### config.mk
export PLATFORM = ihp-sg13g2
export DESIGN_NAME = apb_master
export DESIGN_NICKNAME = d
export VERILOG_FILES = /design/src/rtl/apb_master.sv
export SDC_FILE = /design/constraint.sdc
export NUM_CORES = 1
export LEC_CHECK = 0
export BUFFER_PORTS_ARGS = -buffer_cell sg13g2_buf_2
export CORE_UTILIZATION = 50
export CTS_BUF_LIST = sg13g2_buf_4 sg13g2_buf_8
export DETAILED_ROUTE_END_ITERATION = 12
export HOLD_SLACK_MARGIN = 0.08
export PLACE_DENSITY = 0.82
export SLEW_MARGIN = 5
export SYNTH_ARGS = -nofsm -noshare
export SYNTH_HDL_FRONTEND = slang
export SYNTH_SLANG_ARGS = --single-unit
export TNS_END_PERCENT = 30
### constraint.sdc
create_clock -name PCLK -period 3.7 [get_ports PCLK]
set_clock_uncertainty 0.2 [all_clocks]
set_input_delay 0 -clock PCLK [delete_from_list [all_inputs] [get_ports PCLK]]
set_output_delay 0 -clock PCLK [all_outputs]
set_load 0.02 [all_outputs]
### src/rtl/apb_master.sv
// APB master bridge: turns a single valid/ready command into one APB
// transfer (SETUP then ACCESS) and returns the result on a valid/ready
// response channel. An ACCESS phase that waits too long is aborted and
// reported as a timeout error.
module apb_master #(
  parameter int DATA_WIDTH     = 32,
  parameter int TIMEOUT_CYCLES = 16
) (
  input  logic                  PCLK,
  input  logic                  PRESET,
  // command channel
  input  logic                  cmd_valid,
  output logic                  cmd_ready,
  input  logic                  cmd_write,
  input  logic [DATA_WIDTH-1:0] cmd_addr,
  input  logic [DATA_WIDTH-1:0] cmd_wdata,
  // response channel
  output logic                  rsp_valid,
  input  logic                  rsp_ready,
  output logic [DATA_WIDTH-1:0] rsp_rdata,
  output logic                  rsp_err,
  output logic                  rsp_timeout,
  // APB
  output logic [DATA_WIDTH-1:0] PADDR,
  output logic                  PSEL,
  output logic                  PENABLE,
  output logic                  PWRITE,
  output logic [DATA_WIDTH-1:0] PWDATA,
  input  logic                  PREADY,
  input  logic [DATA_WIDTH-1:0] PRDATA,
  input  logic                  PSLVERR
);

  typedef enum logic [1:0] {
    S_IDLE   = 2'd0,
    S_SETUP  = 2'd1,
    S_ACCESS = 2'd2,
    S_RESP   = 2'd3
  } state_t;

  // The wait counter holds the number of PREADY-low ACCESS cycles already
  // seen; the abort fires on the cycle that would make it TIMEOUT_CYCLES.
  localparam logic [7:0] WAIT_LAST = 8'(TIMEOUT_CYCLES - 1);

  state_t                state_q,       state_d;
  logic [7:0]            wait_cnt_q,    wait_cnt_d;
  logic [DATA_WIDTH-1:0] paddr_q,       paddr_d;
  logic                  pwrite_q,      pwrite_d;
  logic [DATA_WIDTH-1:0] pwdata_q,      pwdata_d;
  logic                  psel_q,        psel_d;
  logic                  penable_q,     penable_d;
  logic                  rsp_valid_q,   rsp_valid_d;
  logic [DATA_WIDTH-1:0] rsp_rdata_q,   rsp_rdata_d;
  logic                  rsp_err_q,     rsp_err_d;
  logic                  rsp_timeout_q, rsp_timeout_d;

  // Next-state and next-output logic; every registered output is computed
  // one cycle ahead so that it lines up with the state it belongs to.
  always_comb begin
    state_d       = state_q;
    wait_cnt_d    = wait_cnt_q;
    paddr_d       = paddr_q;
    pwrite_d      = pwrite_q;
    pwdata_d      = pwdata_q;
    psel_d        = psel_q;
    penable_d     = penable_q;
    rsp_valid_d   = rsp_valid_q;
    rsp_rdata_d   = rsp_rdata_q;
    rsp_err_d     = rsp_err_q;
    rsp_timeout_d = rsp_timeout_q;

    case (state_q)
      S_IDLE: begin
        if (cmd_valid) begin
          paddr_d   = cmd_addr;
          pwrite_d  = cmd_write;
          pwdata_d  = cmd_wdata;
          psel_d    = 1'b1;
          penable_d = 1'b0;
          state_d   = S_SETUP;
        end
      end

      S_SETUP: begin
        // single SETUP cycle; counter starts fresh for this ACCESS phase
        penable_d  = 1'b1;
        wait_cnt_d = 8'd0;
        state_d    = S_ACCESS;
      end

      S_ACCESS: begin
        if (PREADY) begin
          // completion wins over a timeout landing in the same cycle
          rsp_rdata_d   = pwrite_q ? '0 : PRDATA;
          rsp_err_d     = PSLVERR;
          rsp_timeout_d = 1'b0;
          rsp_valid_d   = 1'b1;
          psel_d        = 1'b0;
          penable_d     = 1'b0;
          state_d       = S_RESP;
        end else if (wait_cnt_q == WAIT_LAST) begin
          rsp_rdata_d   = '0;
          rsp_err_d     = 1'b1;
          rsp_timeout_d = 1'b1;
          rsp_valid_d   = 1'b1;
          psel_d        = 1'b0;
          penable_d     = 1'b0;
          wait_cnt_d    = 8'(wait_cnt_q + 8'd1);
          state_d       = S_RESP;
        end else begin
          wait_cnt_d = 8'(wait_cnt_q + 8'd1);
        end
      end

      S_RESP: begin
        if (rsp_ready) begin
          rsp_valid_d = 1'b0;
          state_d     = S_IDLE;
        end
      end

      default: begin
        state_d     = S_IDLE;
        psel_d      = 1'b0;
        penable_d   = 1'b0;
        rsp_valid_d = 1'b0;
      end
    endcase
  end

  // State and output registers; reset overrides everything, including an
  // in-flight transfer, which is dropped without a response.
  always_ff @(posedge PCLK) begin
    if (PRESET) begin
      state_q       <= S_IDLE;
      wait_cnt_q    <= 8'd0;
      paddr_q       <= '0;
      pwrite_q      <= 1'b0;
      pwdata_q      <= '0;
      psel_q        <= 1'b0;
      penable_q     <= 1'b0;
      rsp_valid_q   <= 1'b0;
      rsp_rdata_q   <= '0;
      rsp_err_q     <= 1'b0;
      rsp_timeout_q <= 1'b0;
    end else begin
      state_q       <= state_d;
      wait_cnt_q    <= wait_cnt_d;
      paddr_q       <= paddr_d;
      pwrite_q      <= pwrite_d;
      pwdata_q      <= pwdata_d;
      psel_q        <= psel_d;
      penable_q     <= penable_d;
      rsp_valid_q   <= rsp_valid_d;
      rsp_rdata_q   <= rsp_rdata_d;
      rsp_err_q     <= rsp_err_d;
      rsp_timeout_q <= rsp_timeout_d;
    end
  end

  // cmd_ready is the only combinational output: accept only when idle.
  assign cmd_ready   = (state_q == S_IDLE);

  assign PADDR       = paddr_q;
  assign PWRITE      = pwrite_q;
  assign PWDATA      = pwdata_q;
  assign PSEL        = psel_q;
  assign PENABLE     = penable_q;
  assign rsp_valid   = rsp_valid_q;
  assign rsp_rdata   = rsp_rdata_q;
  assign rsp_err     = rsp_err_q;
  assign rsp_timeout = rsp_timeout_q;

endmodule

==> results by group <==
Run status
  – Outcome: finished with violations
  – Failing checks: fanout limit

Synthesis
  – Mapped Area: about 9000 µm²
  – Count leader, synth: nand2_1
  – Leading area contributor after synthesis: dfrbpq_1
  – Yosys warnings: 1
  – Synth top area share: 61.6%
  – Register area share after synthesis: 61.6%
  – Synth Register Bits: 112
  – Primary FF master, synth: dfrbpq_1
  – Mapped Avg Cell Area: 18.6 µm²
  – Synth Instances: 479
  – Count of cell types in the netlist: 31
  – Post-synth top cells: 136 x nand2_1, 112 x dfrbpq_1, 74 x a21oi_1
  – Synth top area cells: dfrbpq_1 62%, nand2_1 11%, a21oi_1 7.5%

GRT
  – Total global routing overflow: 0
  – First-pass GRT wire length: 42700 µm
  – Initial antenna violation count: 0
  – Tot GR Track Use: 13.6%
  – Vias in the first global route: 5509
  – Largest net degree at the start of global routing: 17

Setup path
  – Critical path capture point type: flop
  – WS Path Type: reg -> reg
  – Worst Path Arrival: 2.42 ns
  – Worst EP required: 3.72 ns
  – Worst R2R Path Depth: 9
  – Worst-path fanout max: 8
  – Startpoint types: flop

STA
  – Hold Vio Cnt, Final: 0
  – Setup-failing EPs final: 0
  – Final setup margin: between 1 and 1.5 ns
  – TNS Setup: 0 ns
  – Tcrit/Tclk final: roughly two thirds
  – Max-fanout violation count: 1
  – Worst-margin pin slew: a little over 0.3 ns
  – Fmax: 417 MHz
  – Minimum clock period: 2.40 ns
  – Slew Limit Headroom: 88.0%
  – RSZ-0062 raised after global routing: no
  – Pins Over Slew Limit: 0

Detailed routing
  – Via-to-Cell Ratio: 6.12
  – Drt pass-1 iters: 5
  – # DRC: 0
  – WL final: around 37000 µm
  – Wire length per cell: roughly 34 µm
  – DR vias: 6624
  – Post-DRT Antenna Nets: 0
  – 1st-iter DRT viols: about 740

Clocking
  – Worst-path clk slew: about 0.040 ns
  – Cts repair resizes: 0
  – Clock Path Buffers: 2
  – CTS buffer count: 17
  – CTS Sinks: 112
  – CTS tree: built
  – Skew-Pair Late Insertion Delay: 0.35 ns
  – Root Buffer: buf_4
  – H-tree levels: 4

Placed design
  – IO buf count: 205
  – Routability cong.: 0.570
  – Worst slack, placed: 1.88 ns
  – Dpl hpwl: 16400 µm

Power and ir drop
  – PD cells: around 180 nW/µm²
  – Worst vdd ir: 6.23 mV
  – Leakage power: around 270 nW

Finish
  – Nets: roughly 1200
  – Fill count: 312
  – Synthesis-to-layout area growth: 80.2%
  – Antenna cells: 0
  – Share of layout cells above drive strength 1: 21.0%

Floorplan
  – Die area: 28400 µm²
  – Die width: 168 µm
  – IO Count: 206
  – Starting Density: 52.1%
  – Well-Tap Cells: 0
  – Core area: 17100 µm²
  – # rows: 34
  – Die Ht: 168 µm

Min path
  – Hold Path Depth: 2
  – Worst hold-check path type: reg -> reg

Job
  – MaxCap Viol Count: 0
## repair_timing
item                                   4_1_cts  5_1_grt
endpoints found under the hold margin      112       48
setup buffers                                0        0
hold buffers                               165       95
## area by class of cell
class / instances / area [µm²] / area share (%)
timing repair buffer: 507 / 6410 / 39.9
tie: 112 / 813 / 5.06
sequential: 112 / 5490 / 34.2
inverter: 4 / 21.8 / 0.136
multi-input combinational: 330 / 2930 / 18.3
clock buffer: 17 / 392 / 2.44
## per-layer routing
layer / routed length, µm / part of all wire [%] / up-vias / GRT usage [%]
Metal3: 13100 / 35 / 653 / 17.0
Metal1: - / - / 2765 / -
Metal5: 13 / 0.035 / - / 0
Metal4: 5320 / 14 / 4 / 0.980
Metal2: 18800 / 50 / 3202 / 39.2
## worst max-delay path: stages, from the launching register on
cell           delay, ns
dfrbpq_1            0.21
nor2_1              0.17
and2_1              0.25
buf_1               0.20
buf_1               0.20
buf_1               0.22
buf_1               0.21
nand2_1             0.12
a21oi_1             0.10
dlygate4sd3_1       0.40
## path summary, 6_finish.rpt
kind / startpoint / to / slack [ns]
max: state_q[1] / PWDATA[15] / 1.30
min: PWDATA[30] / PWDATA[30] / 0.12
max reg2reg: state_q[1] / PWDATA[15] / 1.30
min reg2reg: PWDATA[30] / PWDATA[30] / 0.12
## power breakdown
part	switching, mW	internal (mW)
Clock	0.321	0.328
Combinational	0.228	0.251
Sequential	0.0301	1.72
## sequential cells by signal, summed over array words and instances (netlist names)
signal and cells:
PWDATA 32, PADDR 32, rsp_timeout 1, state_q 2, wait_cnt_q 8, PENABLE 1
PWRITE 1, rsp_valid 1, rsp_err 1, PSEL 1, rsp_rdata 32
## cell usage in the layout, fill, tap and decap left out, drive strengths merged, types with 5 or more instances in the layout
master,Yosys,layout
tiehi,1,112
dlygate4sd3,0,260
dfrbpq,112,112
a21o,33,33
a21oi,75,75
buf,32,264
nor2,10,10
o21ai,7,7
nor3,5,5
and2,33,33
nor2b,8,8
or3,5,5
nand2,136,136
## logic make-up after synthesis
family | Yosys count | share of synthesized area [%]
DFF | 112 | 61.6
other | 1 | 0.0814
buffers and inverters | 36 | 5.42
xor gates and xnor gates | 1 | 0.163
muxes | 1 | 0.204
AOI/OAI and AO/OA | 116 | 13.3
and+or+nand+nor | 212 | 19.3
## through the flow
stage | instances | util, % | instance area [µm²] | total power [mW] | hold WS (ns)
global route | 1082 | 94.0 | 16100 | 2.94 | 0.128
finish | 1082 | 94.0 | 16100 | 2.88 | 0.115
CTS | 987 | 84.9 | 14500 | 2.73 | -0.346
global placement | 805 | 66.8 | 11400 | 2.01 | -0.0306
floorplan | 590 | - | 9720 | 1.92 | -0.0942
detailed placement | 805 | 66.8 | 11400 | 2.02 | -0.0247
Power figures use the tool's default switching activity.
